[config.mk]
export PLATFORM = ihp-sg13g2
export DESIGN_NAME = vend_display
export DESIGN_NICKNAME = d
export VERILOG_FILES = /design/src/rtl/vend_pkg.sv /design/src/rtl/vend_display_seg7_decode.sv /design/src/rtl/vend_display.sv
export SDC_FILE = /design/constraint.sdc
export NUM_CORES = 1
export LEC_CHECK = 0
export ABC_AREA = 1
export BUFFER_PORTS_ARGS = -buffer_cell sg13g2_buf_1
export CAP_MARGIN = 20
export CORE_MARGIN = 22
export CORE_UTILIZATION = 54
export DETAILED_ROUTE_END_ITERATION = 6
export PLACE_DENSITY = 0.78
export SLEW_MARGIN = 40
export SYNTH_ARGS = -nofsm -noshare
export SYNTH_HDL_FRONTEND = slang
export SYNTH_SLANG_ARGS = --single-unit
[constraint.sdc]
create_clock -name ck -period 1.5 [get_ports ck]
set_input_delay 0.3 -clock ck [delete_from_list [all_inputs] [get_ports ck]]
set_output_delay 0.3 -clock ck [all_outputs]
set_load 0.005 [all_outputs]
[src/rtl/vend_pkg.sv]
// Shared definitions for the vending display / sale sequencer.
// Holds sale FSM encoding, 7-segment constants and parameter defaults.
package vend_pkg;

    typedef enum logic [1:0] {
        IDLE = 2'd0,
        DISP = 2'd1,
        CHG  = 2'd2,
        DONE = 2'd3
    } sale_state_t;

    localparam int SCAN_DIV_DEF = 1000;
    localparam int DISP_CYC_DEF = 50000;

    // Segment order {g,f,e,d,c,b,a}, active-high.
    localparam logic [6:0] SEG_0     = 7'h3F;
    localparam logic [6:0] SEG_1     = 7'h06;
    localparam logic [6:0] SEG_2     = 7'h5B;
    localparam logic [6:0] SEG_3     = 7'h4F;
    localparam logic [6:0] SEG_4     = 7'h66;
    localparam logic [6:0] SEG_5     = 7'h6D;
    localparam logic [6:0] SEG_6     = 7'h7D;
    localparam logic [6:0] SEG_7     = 7'h07;
    localparam logic [6:0] SEG_8     = 7'h7F;
    localparam logic [6:0] SEG_9     = 7'h6F;
    localparam logic [6:0] SEG_E     = 7'h79;
    localparam logic [6:0] SEG_BLANK = 7'h00;

endpackage

[src/rtl/vend_display_seg7_decode.sv]
// Combinational BCD to 7-segment decoder; codes 10-15 show 'E'.
// Ports: digit (4-bit BCD in), seg (7-bit {g,f,e,d,c,b,a} out).
module seg7_decode
    import vend_pkg::*;
(
    input  logic [3:0] digit,
    output logic [6:0] seg
);

    always_comb begin
        seg = SEG_E;
        case (digit)
            4'd0:    seg = SEG_0;
            4'd1:    seg = SEG_1;
            4'd2:    seg = SEG_2;
            4'd3:    seg = SEG_3;
            4'd4:    seg = SEG_4;
            4'd5:    seg = SEG_5;
            4'd6:    seg = SEG_6;
            4'd7:    seg = SEG_7;
            4'd8:    seg = SEG_8;
            4'd9:    seg = SEG_9;
            default: seg = SEG_E;
        endcase
    end

endmodule

[src/rtl/vend_display.sv]
// Two-digit multiplexed credit display plus dispense/change strobe sequencer.
// Ports: ck, reset (sync, active-low), ten/single (BCD credit), payok,
//        change (controller levels); seg, an, dispense, chg_out (registered).
module vend_display
    import vend_pkg::*;
#(
    parameter int SCAN_DIV = SCAN_DIV_DEF,
    parameter int DISP_CYC = DISP_CYC_DEF
) (
    input  logic       ck,
    input  logic       reset,
    input  logic [3:0] ten,
    input  logic [3:0] single,
    input  logic       payok,
    input  logic       change,
    output logic [6:0] seg,
    output logic [1:0] an,
    output logic       dispense,
    output logic       chg_out
);

    localparam logic [15:0] SCAN_LAST  = 16'(SCAN_DIV - 1);
    localparam logic [19:0] PULSE_LOAD = 20'(DISP_CYC - 1);

    // Input sampling stage
    logic [3:0] ten_s1;
    logic [3:0] single_s1;
    logic       payok_s1;
    logic       change_s1;
    logic       payok_prev;

    // Display scan
    logic [15:0] scan_cnt;
    logic        dsel;

    // Sale sequencer
    sale_state_t state;
    sale_state_t state_nx;
    logic [19:0] pulse_cnt;
    logic [19:0] pulse_nx;
    logic        chg_req;
    logic        req_nx;

    logic       pay_rise;
    logic [3:0] digit;
    logic [6:0] dec_seg;
    logic       blank_tens;
    logic [6:0] seg_nx;
    logic [1:0] an_nx;

    assign pay_rise = payok_s1 & ~payok_prev;

    always_comb begin
        state_nx = state;
        pulse_nx = pulse_cnt;
        req_nx   = chg_req;
        unique case (state)
            IDLE: begin
                if (pay_rise) begin
                    state_nx = DISP;
                    pulse_nx = PULSE_LOAD;
                    req_nx   = change_s1;
                end
            end
            DISP: begin
                if (pulse_cnt == 20'd0) begin
                    if (chg_req) begin
                        state_nx = CHG;
                        pulse_nx = PULSE_LOAD;
                    end else begin
                        state_nx = DONE;
                    end
                end else begin
                    pulse_nx = pulse_cnt - 20'd1;
                end
            end
            CHG: begin
                if (pulse_cnt == 20'd0) begin
                    state_nx = DONE;
                end else begin
                    pulse_nx = pulse_cnt - 20'd1;
                end
            end
            DONE: begin
                if (!payok_s1) begin
                    state_nx = IDLE;
                end
            end
            default: state_nx = IDLE;
        endcase
    end

    // One shared decoder; the mux in front picks the digit for this slot.
    assign digit = dsel ? ten_s1 : single_s1;

    seg7_decode u_dec (
        .digit (digit),
        .seg   (dec_seg)
    );

    // Tens digit is suppressed for a leading zero and for the whole sale.
    assign blank_tens = (ten_s1 == 4'd0) || (state != IDLE);

    always_comb begin
        seg_nx = dec_seg;
        an_nx  = 2'b01;
        if (dsel) begin
            if (blank_tens) begin
                seg_nx = SEG_BLANK;
                an_nx  = 2'b00;
            end else begin
                an_nx  = 2'b10;
            end
        end
    end

    always_ff @(posedge ck) begin
        if (!reset) begin
            ten_s1     <= 4'd0;
            single_s1  <= 4'd0;
            payok_s1   <= 1'b0;
            change_s1  <= 1'b0;
            payok_prev <= 1'b0;
            scan_cnt   <= 16'd0;
            dsel       <= 1'b0;
            state      <= IDLE;
            pulse_cnt  <= 20'd0;
            chg_req    <= 1'b0;
            seg        <= SEG_BLANK;
            an         <= 2'b00;
            dispense   <= 1'b0;
            chg_out    <= 1'b0;
        end else begin
            ten_s1     <= ten;
            single_s1  <= single;
            payok_s1   <= payok;
            change_s1  <= change;
            payok_prev <= payok_s1;
            if (scan_cnt == SCAN_LAST) begin
                scan_cnt <= 16'd0;
                dsel     <= ~dsel;
            end else begin
                scan_cnt <= scan_cnt + 16'd1;
            end
            state      <= state_nx;
            pulse_cnt  <= pulse_nx;
            chg_req    <= req_nx;
            seg        <= seg_nx;
            an         <= an_nx;
            dispense   <= (state == DISP);
            chg_out    <= (state == CHG);
        end
    end

endmodule

==> key figures, run 1 <==
Floorplanning
  – Well-Tap Cells: 0
  – Die height: 147 um
  – Row count: 27
  – Core Region: 10500 sq um
  – Die Width: 147 um
  – Ports: 23
  – Die Area: 21600 sq um
  – Initial Util: 54.6%

Layout
  – Layout cell share with drive strength beyond 1: 9.37%
  – Antenna diode count: 0
  – Area delta synth->final: 23.6%
  – Finished Core Util: 67.5%
  – Nets: 535
  – Post-Layout Cell Count: 523

Placed design
  – Port bufs: 22
  – GPL Wtd Cong: 0.494
  – Place WS: -0.00365 ns
  – Placed Cells: 487
  – Post-DP HPWL: 6820 um

Power and ir drop
  – P_sw: 0.00155 W
  – Max VDD drop: 8.00 mV
  – Int Power: 0.00418 W
  – Share of power burned in registers: 47.2%
  – Switching fraction of total power: 27.0%
  – Leakage: 246 nW
  – Logic pwr share: 30.8%
  – Pwr/cell area: 808 nW/um^2
  – Clock power frac: 22.0%

Routing
  – First-iteration detailed-routing DRC count: 163
  – Routed wire per std cell: 17.9 um
  – First-pass detailed-route iteration total: 4
  – Vias after detailed routing: 2725
  – Routed wl Metal3: 3300 um
  – Metal4 routed WL: 609 um
  – Metal2 WL: 5460 um
  – DR vias/cell: 5.21
  – Residual DRC: 0
  – Drt total wl: 9390 um
  – Routed Antenna Nets: 0

Clock tree
  – # clock sinks: 62
  – CTS tree: done
  – Clk buf depth: 2
  – H-Tree Depth: 4
  – Clock buffer count from CTS: 17
  – Worst-skew pair later-pin latency: 0.33 ns
  – Clock slew at reported path FFs: 0.03 ns
  – Clock Root Buffer: buf_4
  – Hold-fix buffers, CTS: 0

Worst setup path
  – Worst r2r dst: pulse_cnt[0]
  – WS Path Type: reg2reg
  – Worst EP arrival: 1.61 ns
  – Worst Setup Start Kind: flip-flop
  – Reg2reg path depth: 11
  – Worst Setup End Kind: flip-flop
  – Worst-path fanout max: 6
  – Reg2reg setup slack: 0.08 ns
  – Worst EP required: 1.69 ns
  – R2r startpoint: pulse_cnt[4]

Yosys
  – Syn. warnings: 1
  – Mean Syn Cell Area: 14.9 sq um
  – Simple-gate share of the synthesized area: 29.5%
  – Multiplexer share of the synthesized area: 0%
  – Seq/Total Area, Yosys: 53.0%
  – Largest family of logic cells by synthesized area: simple AND/OR/NAND/NOR gates
  – Post-synthesis compound-gate area fraction: 7.09%
  – Synthesized area: 5730 sq um
  – Seq cells post-synth: 62
  – Most used DFF post-synth: dfrbpq_1
  – Xor/xnor cell area share of the yosys netlist: 2.53%
  – Post-Synthesis Cells: 385
  – Netlist cell types: 31

Timing
  – Worst Hold Margin: 0.112 ns
  – Max Freq: 0.704 GHz
  – Setup WS post-layout: 0.0801 ns
  – Worst Tran Pin Value: 0.240 ns
  – Max-fanout violation count: 1
  – Final hold vios: 0
  – Setup Viol. Count Final: 0
  – Minimum clock period: 1.42 ns
  – Relative slew slack: 90.4%
  – Fin Clk Skew: 0.00340 ns
  – Period utilization: 94.7%
  – Max-slew violations: 0

Worst hold path
  – Hold crit path type: in2reg
  – Hold depth: 3
  – Hold Path Origin: single[1]
  – Hold path endpoint: single_s1[1]

Job
  – Max Cap Viol: 0

GRT
  – Largest net degree at the start of global routing: 17
  – Global router's overall resource usage: 6.02%
  – First-pass GRT wire length: 14700 um
  – Overflow after GRT: 0
  – Initial antenna violation count: 0
  – Number of global-route vias before repair: 2510

Outcome
  – Run status: finished, violations left
  – Failing checks: max-fanout violations
layout make-up:
cell class	count	area [sq um]
Clock buffer	17	392
Clock inverter	2	10.9
Fill cell	529	3400
Inverter	56	312
Multi-Input combinational cell	256	2290
Sequential cell	62	3040
Tie cell	62	450
Timing Repair Buffer	68	582
cells in the mapped netlist (5+ instances only):
master,n,area share [%]
dfrbpq_1,62,53
nand2b_1,6,0.95
inv_1,54,5.1
nand3b_1,5,1.1
nand2_1,67,8.5
nor3_1,18,2.9
and2_1,5,0.79
buf_1,5,0.63
nor2_1,58,7.3
nand3_1,14,2.2
nand4_1,5,0.95
a21oi_1,27,4.3
xnor2_1,9,2.3
nor2b_1,11,1.7
o21ai_1,11,1.7
metrics by stage:
step                 TNS, ns  cell area, sq um  power, W
finish                     0              7080   0.00572
global route          -0.235              7080   0.00602
CTS                        0              6840   0.00546
detailed placement  -0.00622              6420   0.00417
global placement           0              6420   0.00411
floorplan                  0              6170   0.00382
registers in the layout, summed over array words and instances, names as in the netlist, 2 cells and up:
register   cells
ten_s1         4
single_s1      4
seg            7
pulse_cnt     20
state          2
an             2
scan_cnt      16
how the worst max path moves through the flow:
stage,from,to,slack (ns),cells after the start
2_1_floorplan,pulse_cnt[0],pulse_cnt[18],0.04,13
3_3_place_gp,pulse_cnt[0],pulse_cnt[2],0.10,11
3_5_place_dp,pulse_cnt[0],pulse_cnt[0],-0.004,10
4_1_cts,pulse_cnt[0],pulse_cnt[0],0.03,10
5_1_grt,pulse_cnt[0],pulse_cnt[17],-0.04,12
6_report,pulse_cnt[4],pulse_cnt[0],0.08,11
placed cells by master, fill, tap and decap left out, types with 3 or more instances in the layout:
cell and n:
o21ai_1 11, a21oi_1 27, nand3_1 14, buf_8 21, inv_1 56, nor2b_2 4, nand4_1 5, nand3b_1 5
dfrbpq_1 60, nor2b_1 9, nor3_1 18, nand2_1 63, buf_1 59, nor2_1 56, nand2b_1 6, tiehi 62
nor4_2 3, nand2_2 8, nor2_2 3, and2_1 5, buf_2 4, xnor2_1 9, a21o_1 4
kinds of logic (layout without fill, tap and decap cells):
kind of cell | after synthesis | after routing
buffers and inverters | 66 | 143
other | 1 | 62
DFF | 62 | 62
and+or+nand+nor | 203 | 203
xor gates and xnor gates | 10 | 10
AOI/OAI and AO/OA | 43 | 43
critical path: stages, from the launching register on:
cell and delay (ns):
dfrbpq_1 0.18, inv_1 0.05, nand4_1 0.19, nor3_2 0.15
nand2_2 0.09, nor2b_2 0.06, nand4_1 0.15, nand2_2 0.08
buf_8 0.10, buf_8 0.08, nand2_1 0.07, a21oi_1 0.10
power groups by stage:
stage          clock (W)  combinational (W)  sequential [W]
2_1_floorplan          0            0.00113         0.00269
3_3_place_gp           0            0.00140         0.00271
3_5_place_dp           0            0.00145         0.00272
4_1_cts          0.00129            0.00147         0.00270
5_1_grt          0.00136            0.00194         0.00272
6_report         0.00126            0.00176         0.00270
what timing repair did:
item | CTS | global route
pin swaps | 1 | 10
endpoints found under the setup margin | 5 | 24
resized for setup | 0 | 22
setup buffers | 2 | 15
cloned | 0 | 0
routing by layer:
| metal | track usage [%] | part of all wire [%] | vias to the layer above |
|---|---|---|---|
| Metal2 | 17.3 | 58 | 1150 |
| Metal3 | 7.86 | 35 | 94 |
| Metal1 | - | - | 1477 |
| Metal5 | 0 | 0.14 | - |
| Metal4 | 0.130 | 6.5 | 4 |
Note: power is estimated with default switching activity, not from simulation.
==> inputs of run 2 (changes only) <==
--- a/config.mk
+++ b/config.mk
@@ -12,6 +12,8 @@
 export CORE_UTILIZATION = 54
 export DETAILED_ROUTE_END_ITERATION = 6
 export PLACE_DENSITY = 0.78
+export RECOVER_POWER = 100
+export SETUP_SLACK_MARGIN = 0.1
 export SLEW_MARGIN = 40
 export SYNTH_ARGS = -nofsm -noshare
 export SYNTH_HDL_FRONTEND = slang
==> key figures, run 2 (synthesized netlist as in run 1, its figures left out) <==
Worst hold path
  – Hold Path Origin: ten[1]
  – Hold depth: 3
  – Hold crit path type: in2reg

Timing
  – Minimum clock period: 1.49 ns
  – Worst Hold Margin: 0.109 ns
  – Max Freq: 0.673 GHz
  – Max-fanout violation count: 1
  – Period utilization: 99.0%
  – RSZ-0062 raised after global routing: true
  – Final hold vios: 0
  – Setup Viol. Count Final: 0
  – Total Negative Setup Slacks: 0 ns
  – Fin Clk Skew: 0.00450 ns
  – Max-slew violations: 0
  – Relative slew slack: 90.7%
  – Worst Tran Pin Value: 0.234 ns
  – Setup WS post-layout: 0.0148 ns

Worst setup path
  – Worst Setup End Kind: flip-flop
  – Crit path largest cell delay: 0.20 ns
  – Reg2reg setup slack: 0.01 ns
  – WS Path Type: reg2reg
  – Worst EP required: 1.72 ns
  – Worst Setup Start Kind: flip-flop
  – Crit-path most repeated cell: nand2_1
  – Worst-path fanout max: 4
  – Crit. Startpoint: pulse_cnt[1]
  – Crit-path slowest cell: dfrbpq_2
  – R2r startpoint: pulse_cnt[1]
  – Worst EP arrival: 1.70 ns
  – CP Cell Sequence: nor2_2 -> nand4_1 -> buf_1 -> buf_1 -> nor4_2 -> nand4_1 -> nand2_2 -> nand2_2 -> buf_2 -> nand2_1 -> nand2_1 -> nand2_1 -> nor2b_1
  – Reg2reg path depth: 13

Routing
  – Routed Antenna Nets: 0
  – DR vias/cell: 4.98
  – First-pass detailed-route iteration total: 4
  – Metal2 WL: 5700 um
  – Routed wire per std cell: 17.8 um
  – Top sig layer: Metal5
  – Metal4 routed WL: 407 um
  – Residual DRC: 0
  – First-iteration detailed-routing DRC count: 130
  – Routed wl Metal3: 3380 um
  – Drt total wl: 9520 um
  – Vias after detailed routing: 2670

Power and ir drop
  – Clock power frac: 23.0%
  – Max VDD drop: 10.5 mV
  – Switching fraction of total power: 28.4%
  – Share of power burned in registers: 45.2%
  – P_sw: 0.00171 W
  – Leakage: 237 nW
  – Logic pwr share: 31.8%
  – Pwr/cell area: 825 nW/um^2
  – Int Power: 0.00431 W
  – Overall power: 0.00602 W

Clock tree
  – # clock sinks: 62
  – Clock Root Buffer: buf_4
  – Worst-skew pair later-pin latency: 0.33 ns
  – CTS tree: done
  – Clock buffer count from CTS: 17
  – Clock slew at reported path FFs: 0.03 ns
  – H-Tree Depth: 4
  – Hold-fix buffers, CTS: 0
  – Clk buf depth: 2

Outcome
  – Run status: finished, violations left
  – Failing checks: max-fanout violations

Layout
  – Regs by FF count: pulse_cnt x20, scan_cnt x16, seg x7
  – Commonest non-fill, non-tap cell in the layout: buf_1
  – Layout cell share with drive strength beyond 1: 14.9%
  – Antenna diode count: 0
  – Post-Layout Cell Count: 536
  – Area delta synth->final: 27.4%
  – Biggest register: pulse_cnt
  – Filler Cells Inserted: 511
  – Nets: 535
  – Max reg flops: 20
  – Commonest non-fill, non-tap cells in the layout: 68 x buf_1, 62 x tiehi, 59 x dfrbpq_1

GRT
  – Largest net degree at the start of global routing: 17
  – Global router's overall resource usage: 6.08%
  – Number of global-route vias before repair: 2521
  – Overflow after GRT: 0
  – First-pass GRT wire length: 14800 um
  – Initial antenna violation count: 0

Floorplanning
  – Die Area: 21600 sq um
  – Well-Tap Cells: 0
  – Row count: 27
  – Initial Util: 54.6%
  – Die height: 147 um
  – Ports: 23
  – Die Width: 147 um
  – Core Region: 10500 sq um

Placed design
  – Place WS: 0.0385 ns
  – GPL Wtd Cong: 0.489
  – Post-DP HPWL: 6680 um
  – Placed Cells: 487
  – Port bufs: 22

Job
  – Max Cap Viol: 0
-- run 2: cell count changes in the layout (fill, tap and decap cells not counted), sizes merged --
cell,previous run,this run
buf,85,98
-- run 2: final timing paths --
path | end
worst max-delay path | pulse_cnt[13]
worst min-delay path | ten_s1[1]
worst max register to register | pulse_cnt[13]
worst min register to register | scan_cnt[0]
-- run 2: power by group through the flow --
stage	clock network (W)	logic (W)	registers [W]
after global placement	0	0.00142	0.00272
after floorplan	0	0.00116	0.00270
after detailed placement	0	0.00147	0.00273
after CTS	0.00141	0.00156	0.00271
after global routing	0.00150	0.00209	0.00274
final	0.00139	0.00191	0.00272
-- run 2: worst max-delay path: cells and delay by family (launching register included) --
kind	cells	cell delay (ns)
flops	1	0.20
buf+inv	3	0.31
simple gates	10	0.87
-- run 2: cell type report --
type	instances	area, sq um	area share (%)
Sequential cell	62	3040	41.7
Timing Repair Buffer	68	595	8.16
Multi-Input combinational cell	256	2400	32.8
Inverter	56	316	4.33
Clock inverter	2	10.9	0.149
Tie cell	62	450	6.17
Clock buffer	30	486	6.67
-- run 2: layer usage --
metal | vias to the layer above | track usage (%)
Metal5 | - | 0
Metal4 | 6 | 0
Metal3 | 73 | 8.48
Metal2 | 1102 | 16.9
Metal1 | 1489 | -
-- run 2: repair_timing --
action / 4_1_cts / 5_1_grt
endpoints found under the setup margin: 21 / 25
setup buffers: 7 / 10
pin swaps: 5 / 10
resized for setup: 12 / 39
-- run 2: through the flow --
step	utilization, %	cell area [sq um]
5_1_grt	69.6	7300
3_3_place_gp	61.5	6440
4_1_cts	67.0	7030
2_1_floorplan	-	6200
6_report	69.6	7300
3_5_place_dp	61.5	6440
